`src/rtl/se_relu_collector.sv`:
```
// Frame collector for ReLU samples: gathers NUM_CHANNELS samples into a register
// buffer, then drains them over a valid/ready stream while the input is ignored.
module se_relu_collector #(
    parameter int DATA_WIDTH   = 16,
    parameter int NUM_CHANNELS = 16
) (
    input  logic                  clk,
    input  logic                  rst,
    input  logic [DATA_WIDTH-1:0] in_data,
    input  logic                  in_valid,
    output logic [DATA_WIDTH-1:0] out_data,
    output logic                  out_valid,
    input  logic                  out_ready,
    output logic                  out_last,
    output logic                  frame_done,
    output logic                  overflow
);

    localparam int IDX_W = $clog2(NUM_CHANNELS);
    localparam logic [IDX_W-1:0] LAST_IDX = IDX_W'(NUM_CHANNELS - 1);

    typedef enum logic {COLLECT = 1'b0, DRAIN = 1'b1} state_t;

    state_t                r_state;
    state_t                w_state_nxt;
    logic [DATA_WIDTH-1:0] r_buf [NUM_CHANNELS];
    logic [IDX_W-1:0]      r_wr_idx;
    logic [IDX_W-1:0]      r_rd_idx;
    logic                  r_frame_done;
    logic                  r_overflow;
    logic                  w_wr_en;
    logic                  w_wr_last;
    logic                  w_xfer;
    logic                  w_xfer_last;

    always_ff @(posedge clk or posedge rst) begin
        if (rst) r_state <= COLLECT;
        else     r_state <= w_state_nxt;
    end

    always_comb begin
        w_state_nxt = r_state;
        w_wr_en     = 1'b0;
        w_wr_last   = 1'b0;
        w_xfer      = 1'b0;
        w_xfer_last = 1'b0;
        case (r_state)
            COLLECT: begin
                w_wr_en   = in_valid;
                w_wr_last = in_valid && (r_wr_idx == LAST_IDX);
                if (w_wr_last) w_state_nxt = DRAIN;
            end
            DRAIN: begin
                w_xfer      = out_ready;
                w_xfer_last = out_ready && (r_rd_idx == LAST_IDX);
                if (w_xfer_last) w_state_nxt = COLLECT;
            end
        endcase
    end

    always_ff @(posedge clk or posedge rst) begin
        if (rst) begin
            for (int i = 0; i < NUM_CHANNELS; i++) r_buf[i] <= '0;
        end else if (w_wr_en) begin
            r_buf[r_wr_idx] <= in_data;
        end
    end

    // Indices wrap explicitly so non-power-of-two channel counts stay in range.
    always_ff @(posedge clk or posedge rst) begin
        if (rst) begin
            r_wr_idx <= '0;
            r_rd_idx <= '0;
        end else begin
            if (w_wr_en) r_wr_idx <= w_wr_last ? '0 : r_wr_idx + 1'b1;
            if (w_wr_last)   r_rd_idx <= '0;
            else if (w_xfer) r_rd_idx <= w_xfer_last ? '0 : r_rd_idx + 1'b1;
        end
    end

    // Input arriving while draining is lost; the flag stays up until reset.
    always_ff @(posedge clk or posedge rst) begin
        if (rst) begin
            r_frame_done <= 1'b0;
            r_overflow   <= 1'b0;
        end else begin
            r_frame_done <= w_wr_last;
            if (r_state == DRAIN && in_valid) r_overflow <= 1'b1;
        end
    end

    assign out_valid  = (r_state == DRAIN);
    assign out_data   = (r_state == DRAIN) ? r_buf[r_rd_idx] : '0;
    assign out_last   = (r_state == DRAIN) && (r_rd_idx == LAST_IDX);
    assign frame_done = r_frame_done;
    assign overflow   = r_overflow;

endmodule

```
`config.mk`:
```
export PLATFORM = asap7
export DESIGN_NAME = se_relu_collector
export DESIGN_NICKNAME = d
export VERILOG_FILES = /design/src/rtl/se_relu_collector.sv
export SDC_FILE = /design/constraint.sdc
export NUM_CORES = 1
export LEC_CHECK = 0
export BUFFER_PORTS_ARGS = -buffer_cell BUFx2_ASAP7_75t_R
export CAP_MARGIN = 20
export CORE_AREA = 1.2 1.2 18.2 21.8
export CORNER = TC
export CTS_CLUSTER_SIZE = 28
export DETAILED_ROUTE_END_ITERATION = 8
export DIE_AREA = 0 0 19.4 23
export PLACE_DENSITY = 0.84
export SLEW_MARGIN = 20
export SYNTH_ARGS = -nofsm -noshare
export SYNTH_HDL_FRONTEND = slang
export SYNTH_SLANG_ARGS = --single-unit
```
`constraint.sdc`:
```
# times in ps, capacitances in fF
create_clock -name clk -period 1810 [get_ports clk]
set_input_delay 181 -clock clk [delete_from_list [all_inputs] [get_ports clk]]
set_output_delay 181 -clock clk [all_outputs]
set_load 2 [all_outputs]
```
==> results.txt, run 1 <==
The run finished with clean final reports. The run gives 0 as the count of endpoints failing hold in the final timing report. The min-delay analysis places its worst path in the category flop to flop. The worst register-to-register path begins at out_valid. The first-pass iteration count of the detailed router is 4, and the clock period minus worst slack is 702.1 ps. The clock reaches the later pin of the worst-skew pair after 106 ps. Final estimated routing congestion in global placement: 0.5899. The post-detailed-route via-to-cell ratio came out at 7.735. The total of max-cap violations was 0; the area share of the leading cell type in the synthesized netlist was 0.4938.

The startpoint identified for the worst hold timing path is overflow. Dominant synthesized flop cell: DFFASRHQNx1. The initial cell density of the core was 0.5969.

After synthesis, the cell types taking the most area are DFFASRHQNx1, NAND2x1, OA21x2. The total number of vias is 14,110. The switching share of power works out to 0.3462. The total negative setup slack is 0 ps, and the boundary pin count is 40. In the detailed route, the total length drawn on M3 is 2296 um. The M4 routed wirelength was 643 um. Setup slack on the critical path of the routed design comes to 1108 ps.

The netlist uses 29 different library cells. At the end of the flow, the number of nets in the layout was 1,677. The run gives 0.1172 as the global-route usage over all layers. The highest net fanout along the worst path came out at 111. TritonCTS created 31 clock buffers. The tools report the worst slack at placement as 1229 ps. Entering global routing, the biggest net connects 152 pins. The logs give 1424 MHz for the maximum achievable frequency and 12,630 for the number of global-route vias before repair. The total instance count after detailed placement was 1,766. IR analysis of the VDD net gives a maximum drop of 1.242 mV. In this run the standard cell core region covers 343.4 um^2. Detailed placement ended at an HPWL of 2670 um. CTS placed an instance of BUFx4 at the clock tree root. The share of the clock period used by the worst path after layout came out at 0.3879. Summing all placed instances gives a cell area of 215.9 um^2.

The sum of overflow across all layers after global routing came out at 0. The clock passes through at most 3 buffers. The post-CTS setup buffer count was 0; the maximum clock skew at final layout was 6.929 ps. Clock-pin slew was measured on the worst setup and hold paths at 15 ps. The kind of end point of the critical path was an output port. 0 antenna diodes ended up in the layout. Excluding fillers, the count of instances in the completed layout stands at 1,824. The part of the Yosys area used for sequential elements was 0.4938; the full die area was 446.2 um^2. Of all cell types, the one taking the most synthesized area is DFFASRHQNx1.

From left edge to right edge, the die measures 19.40 um. The die is 23 um tall. The logs give 594.1 uW for the internal power contribution and 1629 ps for the data required time at the worst endpoint.

Clock share of power: 0.150. The count of synthesis-stage warnings from yosys is 1. With fillers left out, the area of the finished cells amounts to 225.1 um^2. The source of the critical timing path was r_rd_idx[1]. The run gives 405 as the number of DRC markers in iteration 0. Setup violations remaining at the end of the flow were counted as 0. The layout-stage area growth over the synthesis result was 9.816%; the share of power burned in combinational logic was 0.469. The first global-routing pass estimated 6855 um of wire. The worst setup path is of the flop to output port kind. Setup repair after global routing left no endpoint under its margin. The tools report the net switching power as 314.6 uW. For the pin with the worst max-slew slack, the measured transition is 268.7 ps.

The share of layout cells above drive strength 1 works out to 0.3280. The fraction of power consumed by sequential logic is 0.381. Leaving out fill and tap cells, the most frequent cell in the layout is NAND2x1.

Average cell area after synthesis: 0.1449 um^2. The final layout contains routed wiring with a total length of 4412 um. The tools report the tightest slew margin relative to the limit as 0.1602. For the post-layout total power, the log shows 908.9 uW. Hold repair after CTS inserted 0 buffers.

The synthesized instance count is 1,415, and the leakage power figure is 157.2 nW. The run gives 1 as the maximum level of the CTS H-tree. In the layout the commonest cells are NAND2x1, OA21x2, DFFASRHQNx1, TIEHIx1, INVx1. The logs give 521 ps for the critical path arrival and 1,740 for the total of fill cells in the finished design. For this run, design rule violations remaining after detail routing come to 0. Summing every instance area after synthesis gives 205.0 um^2. The async set or reset register ratio after synthesis was 1.000; the count of buffers from port buffering was 39. The floorplan has 75 rows. After detailed routing, the average wire length per cell comes to 2.419 um.

TritonCTS built the clock tree. Power spread over the standard cell area amounts to 4038 nW/um^2. The clock net in this run drives a total of 267 sinks. The worst setup path is launched from a flop. The number of storage elements in the synthesis netlist works out to 267.

Highest routed metal layer: M5. The detail route stage leaves a number of antenna-violating nets equal to 0. For this block, wires on M2 add up to 1396 um. Number of max-slew violations in the final report: 0. The tools report the count of instances resized after the clock tree is built as 0.
per-stage QoR:
stage	hold slack [ps]	util
final	69.05	0.6555
after CTS	69.44	0.6504
after detailed placement	69.13	0.6287
after global routing	71.39	0.6555
after floorplan	67.59	-
after global placement	68.71	0.6268
sequential cells by signal, indices dropped and copies added (netlist names):
signal,cells
r_buf,256
out_valid,1
r_wr_idx,4
r_rd_idx,4
overflow,1
frame_done,1
path summary, 6_finish.rpt:
check | slack, ps | cells after the start | endpoint
max | 1108 | 6 | out_data[13]
min | 69 | 2 | overflow
max reg2reg | 1374 | 5 | r_buf[154]
min reg2reg | 69 | 2 | overflow
max in group asynchronous | 1501 | 3 | r_buf[98]
min in group asynchronous | 102 | 2 | r_buf[72]
synth_stat cells, drive strengths merged (4+ instances only):
| cell type | number |
|---|---|
| AND2 | 34 |
| AND3 | 12 |
| AO21 | 75 |
| AO32 | 5 |
| AO33 | 6 |
| AOI22 | 7 |
| BUF | 121 |
| DFFASRHQN | 267 |
| INV | 111 |
| NAND2 | 329 |
| NOR2 | 4 |
| OA21 | 274 |
| OA211 | 97 |
| OAI21 | 10 |
| OR2 | 11 |
| OR3 | 31 |
| OR4 | 10 |
| OR5 | 4 |
per-layer routing:
layer,vias to the layer above,GRT usage
M1,4931,-
M2,7899,0.2775
M3,1180,0.2506
M4,98,0.02500
M5,0,0.01869
M6,0,0
M7,-,0
cells by family (layout without fill, tap and decap cells):
logic type,Yosys count,after routing,synth area share
and+or+nand+nor,438,438,0.1893
AOI/OAI and AO/OA,474,474,0.2414
buffers and inverters,232,225,0.07291
other,1,267,0.0002134
DFF,267,267,0.4938
xor gates and xnor gates,3,3,0.002347
critical path, stage by stage, from the launching register on:
cell         delay (ps)
DFFASRHQNx1          68
BUFx6f               79
NOR2x1               95
OA211x2              69
OR3x1                30
AO32x1               35
BUFx2                25
power by group through the flow:
stage	Combinational (mW)	Sequential, mW	Clock [mW]
after detailed placement	0.415	0.349	0
after floorplan	0.382	0.342	0
after global placement	0.410	0.348	0
final	0.426	0.347	0.136
after global routing	0.442	0.351	0.142
after CTS	0.417	0.346	0.136
area by class of cell:
cell class	count	area, um^2	share of cell area
inverter	111	4.986	0.02215
clock inverter	1	0.07290	0.0003239
tap	150	4.374	0.01943
timing repair buffer	64	6.605	0.02934
sequential	267	101.2	0.4497
multi-input combinational	915	88.76	0.3944
clock buffer	49	7.392	0.03284
tie	267	11.68	0.05189
Power figures use the tool's default switching activity.
==> run 2, diff against run 1 <==
- CORE_AREA: 1.2 1.2 18.2 21.8 -> 1.2 1.2 18.7 22.3
- DIE_AREA: 0 0 19.4 23 -> 0 0 19.9 23.5
- PLACE_DENSITY: 0.84 -> 0.83
- clock period: 1810 -> 570 ps (I/O delays scaled with it)
==> run 2 against run 1 <==
Critical path depth up 2. Largest cell class unchanged. Combinational power rose to 3.2 times the previous value. Worst hold slack worse by 59 ps. Worst setup slack worse by 1100 ps. First-iteration DRC count down 3.7%. Sequential cell count unchanged. Sequential power rose to 3.2 times the previous value. Die area up 4.8%.
==> results.txt, run 2 (synthesis results as in run 1) <==
The tools report the worst slack at placement as 121.6 ps (-1107 ps). The critical path goes through BUFx6f > BUFx24 > BUFx24 > OA211x2 > OA21x2 > OR4x1 > AND3x1 > BUFx2. The run gives 0.471 (+0.002) as the share of power burned in combinational logic.

The highest cell delay on the worst timing path was 69 ps (-26 ps). The run gives 0 (unchanged) as the remaining number of nets flagged by the antenna check after routing. The number of DRC markers in iteration 0 was 390 (-3.7%); the clock period minus worst slack was 552.1 ps. The die span in y works out to 23.50 um (+2.2%). The horizontal die dimension was 19.90 um (+2.6%). The tools report the source of the critical timing path as r_rd_idx[0]. Clock slew seen by the registers of the worst setup and hold paths: 17 ps (about the same). The count of buffers from port buffering was 39 (unchanged); the fraction of power consumed by sequential logic was 0.380 (about the same). TritonCTS built the clock tree. The run gives 267 (unchanged) as the total clock sinks.

STA classifies the critical path endpoint as an output port. The share of the clock period used by the worst path after layout came out at 0.9685. The worst reg2reg path startpoint was r_wr_idx[1].

The buffer type at the clock tree root was BUFx4. Detailed-placement wirelength estimate: 2691 um (+0.79%). Area of the placeable core: 362.6 um^2 (+5.6%). The post-detailed-route via-to-cell ratio was 7.707 (-0.35%); the critical path arrival was 495 ps (-26 ps).

For the worst vdd rail ir drop, the log shows 5.682 mV (+360%). The classification of the worst-slack hold path is primary input to flop. The total power density per cell area is 12,690 nW/um^2 (+210%), and the total number of vias is 14,270 (+1.2%).

The slowest stage of the critical path is the DFFASRHQNx1 cell. Maximum level of the CTS H-tree: 1 (unchanged). The tools report the wire length after detailed routing as 4480 um (+1.5%).

Post-CTS setup buffer count: 0 (unchanged). Switching share of power: 0.3459 (about the same). The number of cells on the worst reg-to-reg path was 6 (+1). The number of flip-flops under the largest register name was 256 (unchanged); the first-pass iteration count of the detailed router was 4 (unchanged). The run gives 0 (unchanged) as the number of antenna repair diodes. The total negative setup slack was 0 ps (unchanged). Setup repair after global routing left no endpoint under its margin. The logs give 158.7 nW (+0.96%) for the leakage power figure and 996.8 uW (+220%) for the net switching power. For the register-to-register setup slack, the log shows 157 ps (-1217 ps). The flow ran to the end, and the final reports show no timing, DRC or antenna violations. The largest registers in the layout are r_buf: 256 flops, r_rd_idx: 4 flops, r_wr_idx: 4 flops. The global-route wire length before repair came out at 6890 um (+0.51%). The CTS buffer count is 30 (-3.2%). The number of max-slew violations in the final report is 0 (unchanged). Counting stages on the worst path, the most repeated cell is BUFx24. Leaving out fill and tap cells, the most frequent cell in the layout is NAND2x1. The number of global-route vias before repair is 12,660 (+0.25%). The final estimated routing congestion in global placement came out at 0.5625 (-4.6%). Initial cell density of the core: 0.5652 (-0.03171). For the number of standard-cell rows in the floorplan, the log shows 77 (+2.7%). The tools report the final layout net count as 1,701 (+1.4%). The run gives 1.885 mW (+220%) as the internal power contribution. The tools report the global-route usage over all layers as 0.1141 (-0.003179). The total of max-cap violations is 0 (unchanged).

In this run the worst setup path terminates at out_data[8]. Compared with the post-synthesis result, the final layout area differs by 10.81%. The least setup slack across all paths after layout was 17.93 ps (-1090 ps); the deepest clock path buffer count was 3 (unchanged).

The maximum number of pins on one net before global-route repair was 152 (unchanged); the measured slew at the worst slew-check pin was 243.6 ps (-25.18 ps). The category of the most critical setup path is flop to output port. The post-layout total power was 2.882 mW (+220%). The highest net fanout along the worst path is 68 (-39%). The register with the most flip-flops is r_buf. The source-to-sink clock delay at the later pin of the worst-skew pair came out at 104 ps (about the same). Sum of overflow across all layers after global routing: 0 (unchanged). The share of layout cells above drive strength 1 came out at 0.3380 (+0.01009). Count of endpoints failing hold in the final timing report: 0 (unchanged).

The average wire per standard cell works out to 2.419 um (about the same). Worst flop-to-flop path endpoint: r_buf[156]. The logs give 0.2389 (+0.07870) for the tightest slew margin relative to the limit and 0.148 (-0.002) for the clock share of power.

Leaving out fill and tap cells, the most frequent cells in the layout are NAND2x1, OA21x2, DFFASRHQNx1, TIEHIx1, INVx1. The setup violation total in the final timing report was 0 (unchanged). The full die area came out at 467.7 um^2 (+4.8%).

The startpoint type of the worst setup path was a flop. The maximum achievable frequency was 1811 MHz. The boundary pin count was 40 (unchanged); the data required time at the worst endpoint was 513 ps (-1116 ps). The tools report the DRC violation count after routing as 0 (unchanged).

The maximum clock skew at final layout is 7.428 ps (+0.4995 ps).
-- run 2: cell types whose count changed in the layout (fill, tap and decap cells not counted) --
cell and change:
BUFx8 +2, BUFx10 -4, NOR2x2 +1, BUFx3 +5, BUFx2 +21, INVx8 +1, NOR2x1 -1, INVx3 -1
BUFx6f -1, BUFx24 +1
-- run 2: worst min path at each step --
stage | startpoint | to | slack (ps) | cells after the start
floorplan | in_valid | overflow | 64 | 1
global placement | r_buf[210] | r_buf[210] | 69 | 2
detailed placement | r_buf[210] | r_buf[210] | 69 | 2
CTS | in_data[4] | r_buf[196] | 0.08 | 2
global route | out_ready | r_rd_idx[0] | 2 | 4
finish | out_ready | r_rd_idx[0] | 10 | 4
-- run 2: stage by stage --
stage	util	cells	hold slack, ps	cell area [um^2]
after floorplan	-	1681	64.18	216.6
after global placement	0.5951	1771	68.91	215.8
after detailed placement	0.5963	1774	68.90	216.2
after CTS	0.6200	1840	0.07694	224.8
after global routing	0.6264	1852	2.292	227.1
final	0.6264	1852	9.569	227.1
-- run 2: routing by layer --
metal  up-vias  wire [um]  global-route usage  part of all wire
M7           -          0                   0                 0
M6           0          0                   0                 0
M5           0        110             0.02241             0.025
M4         105        577             0.01908              0.13
M3        1115       2328              0.2435              0.52
M2        8075       1463              0.2717              0.33
M1        4979          -                   -                 -
-- run 2: repair_timing --
item                                    CTS  global route
hold buffers                             17             5
resized for setup                         0             1
endpoints found under the setup margin    0             5
hold endpoints to repair                229            41
-- run 2: power groups by stage --
stage | Clock, mW | Combinational, mW | Sequential, mW
floorplan | 0 | 1.21 | 1.08
global placement | 0 | 1.30 | 1.10
detailed placement | 0 | 1.32 | 1.11
CTS | 0.429 | 1.33 | 1.09
global route | 0.447 | 1.41 | 1.11
finish | 0.428 | 1.36 | 1.10
-- run 2: layout make-up --
type / count / area (um^2)
tap: 154 / 4.491
clock inverter: 1 / 0.08748
timing repair buffer: 89 / 8.529
multi-input combinational: 915 / 88.82
fill: 1814 / 135.5
sequential: 267 / 101.2
clock buffer: 48 / 7.261
inverter: 111 / 5.045
tie: 267 / 11.68
-- run 2: critical path: cells and delay by family (launching register included) --
family,cells,cell delay [ps]
buf+inv,4,142
compound gates,2,86
flops,1,69
simple gates,2,59
==> run 3, diff against run 2 <==
- PLACE_DENSITY: 0.83 -> 0.89
==> run 3 against run 2 <==
Cell count is essentially flat. Via count grew 1.3%. Register-to-register slack lost 9 ps. Power grew 1.3%. Critical path depth is the same. Routed wire length grew 0.22%. Critical path type unchanged. Cell area grew 0.24%. Worst setup slack gained 10 ps. Combinational power is essentially flat. Largest cell class unchanged. Utilization grew 0.15 points. First-iteration DRC count grew 15%. Count of clock-buffer cells in the layout grew 3.
==> results.txt, run 3 (synthesis results as in run 1) <==
The area of the placeable core is 362.6 um^2 (unchanged), and the fraction of power consumed by sequential logic is 0.378 (-0.002). The logs give 6866 um (-0.35%) for the global-route wire length before repair and 0 (unchanged) for the remaining number of nets flagged by the antenna check after routing. More flip-flops sit in one register than any other, and that register is r_buf. Among the stages of the critical path, the cell type that occurs most often is BUFx24. Walking the worst path, the cells encountered are BUFx6f > BUFx24 > BUFx24 > OA211x2 > OA21x2 > OR3x1 > AO32x1 > BUFx2.

The number of flip-flops under the largest register name works out to 256 (unchanged). The min-delay analysis places its worst path in the category primary input to flop. The tools report the worst slack at placement as 122.5 ps (+0.9480 ps). The CTS buffer count came out at 30 (unchanged). For the deepest clock path buffer count, the log shows 3 (unchanged). The M2 routed wirelength after detailed routing is 1320 um (-9.8%). The logs give 0 (unchanged) for the post-CTS setup buffer count and 0 ps (unchanged) for the total negative setup slack.

The tools report the setup violation total in the final timing report as 0 (unchanged). The source of the critical timing path was r_rd_idx[0]. For the number of DRC markers in iteration 0, the log shows 449 (+15%). The clock slew seen by the registers of the worst setup and hold paths was 17 ps (about the same). The share of layout cells above drive strength 1 was 0.3384 (+0.0003896); the M4 routed wirelength was 708 um (+23%). The tools report the worst vdd rail ir drop as 4.713 mV (-17%). The total clock sinks is 267 (unchanged). Setup repair after global routing left no endpoint under its margin.

The critical path arrival came out at 485 ps (-10 ps). The library cell used most frequently in the layout, excluding fill and tap cells, is NAND2x1. The source-to-sink clock delay at the later pin of the worst-skew pair is 105 ps (about the same), and the switching share of power is 0.3453 (-0.0006180). Net switching power: 1.008 mW (+1.1%). The share of power burned in combinational logic is 0.467 (-0.004), and the leakage power figure is 159.0 nW (+0.20%).

The clock period minus worst slack was 541.6 ps (-10.43 ps). The full die area was 467.7 um^2 (unchanged); the horizontal die dimension was 19.90 um (unchanged). The number of standard-cell rows in the floorplan was 77 (unchanged); the total number of vias was 14,460 (+1.3%). The internal power contribution was 1.911 mW (+1.4%); the highest cell delay on the worst timing path was 69 ps (about the same). The worst setup path is launched from a flop. The post-detailed-route via-to-cell ratio was 7.802 (+1.2%).

The maximum number of pins on one net before global-route repair came out at 152 (unchanged). Leaving out fill and tap cells, the most frequent cells in the layout are NAND2x1, OA21x2, DFFASRHQNx1, TIEHIx1, INVx1. The run gives 2690 um (about the same) as the detailed-placement wirelength estimate.

The die span in y came out at 23.50 um (unchanged). For the DRC violation count after routing, the log shows 0 (unchanged). The logs give 12,720 (+0.43%) for the number of global-route vias before repair and 513 ps (about the same) for the data required time at the worst endpoint. Count of buffers from port buffering: 39 (unchanged). The largest registers in the layout are r_buf: 256 flops, r_rd_idx: 4 flops, r_wr_idx: 4 flops. The sum of overflow across all layers after global routing is 0 (unchanged), and the total power density per cell area is 12,820 nW/um^2 (+1.0%). The average wire per standard cell works out to 2.423 um (+0.17%). The flow ran to the end, and the final reports show no timing, DRC or antenna violations.

TritonCTS built the clock tree. The total of max-cap violations was 0 (unchanged); the wire length after detailed routing was 4490 um (+0.22%). The tools report the number of antenna repair diodes as 0 (unchanged).

The highest net fanout along the worst path came out at 56 (-18%). The tools report the startpoint of the tightest hold check path as in_data[5]. The least setup slack across all paths after layout is 28.36 ps (+10.43 ps). Final layout net count: 1,698 (-0.18%). Category of the most critical setup path: flop to output port. The clock share of power was 0.155 (+0.007). The measured slew at the worst slew-check pin was 259.7 ps (+16.17 ps).

The worst reg2reg path startpoint is r_wr_idx[0]. The M3 layer wire length in the routed design came out at 2358 um (+1.3%). The final estimated routing congestion in global placement came out at 0.5783 (+2.8%). The maximum level of the CTS H-tree was 1 (unchanged).

The count of endpoints failing hold in the final timing report came out at 0 (unchanged). For the first-pass iteration count of the detailed router, the log shows 4 (unchanged). The worst setup path is captured at an output port.

The boundary pin count was 40 (unchanged). The run gives 0.5652 (unchanged) as the initial cell density of the core. The utilization after layout is 0.6278 (+0.001488), and the maximum clock skew at final layout is 7.448 ps (+0.02001 ps). The number of max-slew violations in the final report is 0 (unchanged), and the tightest slew margin relative to the limit is 0.1884 (-0.05053). The tree is rooted in a BUFx4. The global-route usage over all layers was 0.1133 (-0.0007402); the maximum achievable frequency was 1846 MHz (+1.9%).

On the critical path, the stage with the largest delay is an instance of DFFASRHQNx1. Compared with the post-synthesis result, the final layout area differs by 11.08%. The share of the clock period used by the worst path after layout was 0.9502 (-0.01830).
-- run 3: worst max-delay path, delay by kind of cell (launching register included) --
family                 cells  cell delay (ps)
and+or+nand+nor            1               27
AOI/OAI and AO/OA          3              100
buffers and inverters      4              146
DFF                        1               69
-- run 3: path summary, 6_finish.rpt --
check	end	slack, ps	depth (start not counted)
max	out_data[13]	28	8
min	r_buf[213]	5	2
max reg2reg	r_buf[167]	148	5
min reg2reg	overflow	68	2
max in group asynchronous	r_buf[142]	353	7
min in group asynchronous	r_buf[153]	14	5
-- run 3: layout make-up --
cell class                 count  area, um^2
multi-input combinational    915       88.82
inverter                     111       5.045
clock inverter                 2      0.1750
tap                          154       4.491
clock buffer                  51       7.844
sequential                   267       101.2
tie                          267       11.68
timing repair buffer          86       8.398
fill                        1704       135.0
-- run 3: power groups by stage --
stage,Combinational [mW],Clock (mW),Sequential (mW)
detailed placement,1.31,0,1.11
finish,1.36,0.452,1.10
floorplan,1.21,0,1.08
CTS,1.32,0.452,1.10
global route,1.41,0.470,1.11
global placement,1.30,0,1.11
-- run 3: repair_timing --
item	4_1_cts	5_1_grt
setup endpoints to repair	0	6
hold buffers	18	3
gates resized for setup	0	1
hold endpoints to repair	189	33
-- run 3: metal layers --
layer	vias up	share of wire	track usage
M4	107	0.16	0.01857
M6	0	0	0
M1	4977	-	-
M3	1368	0.53	0.2476
M5	2	0.022	0.01935
M7	-	0	0
M2	8003	0.29	0.2660
-- run 3: per-stage QoR --
stage                     cells  power (mW)  cell area, um^2  hold WS, ps
after floorplan            1681       2.292            216.6        64.18
after global placement     1771       2.402            215.8        67.47
after detailed placement   1771       2.424            215.8        67.90
after CTS                  1842       2.874            225.2        1.055
after global routing       1853       2.999            227.7       0.5280
final                      1853       2.919            227.7        4.983
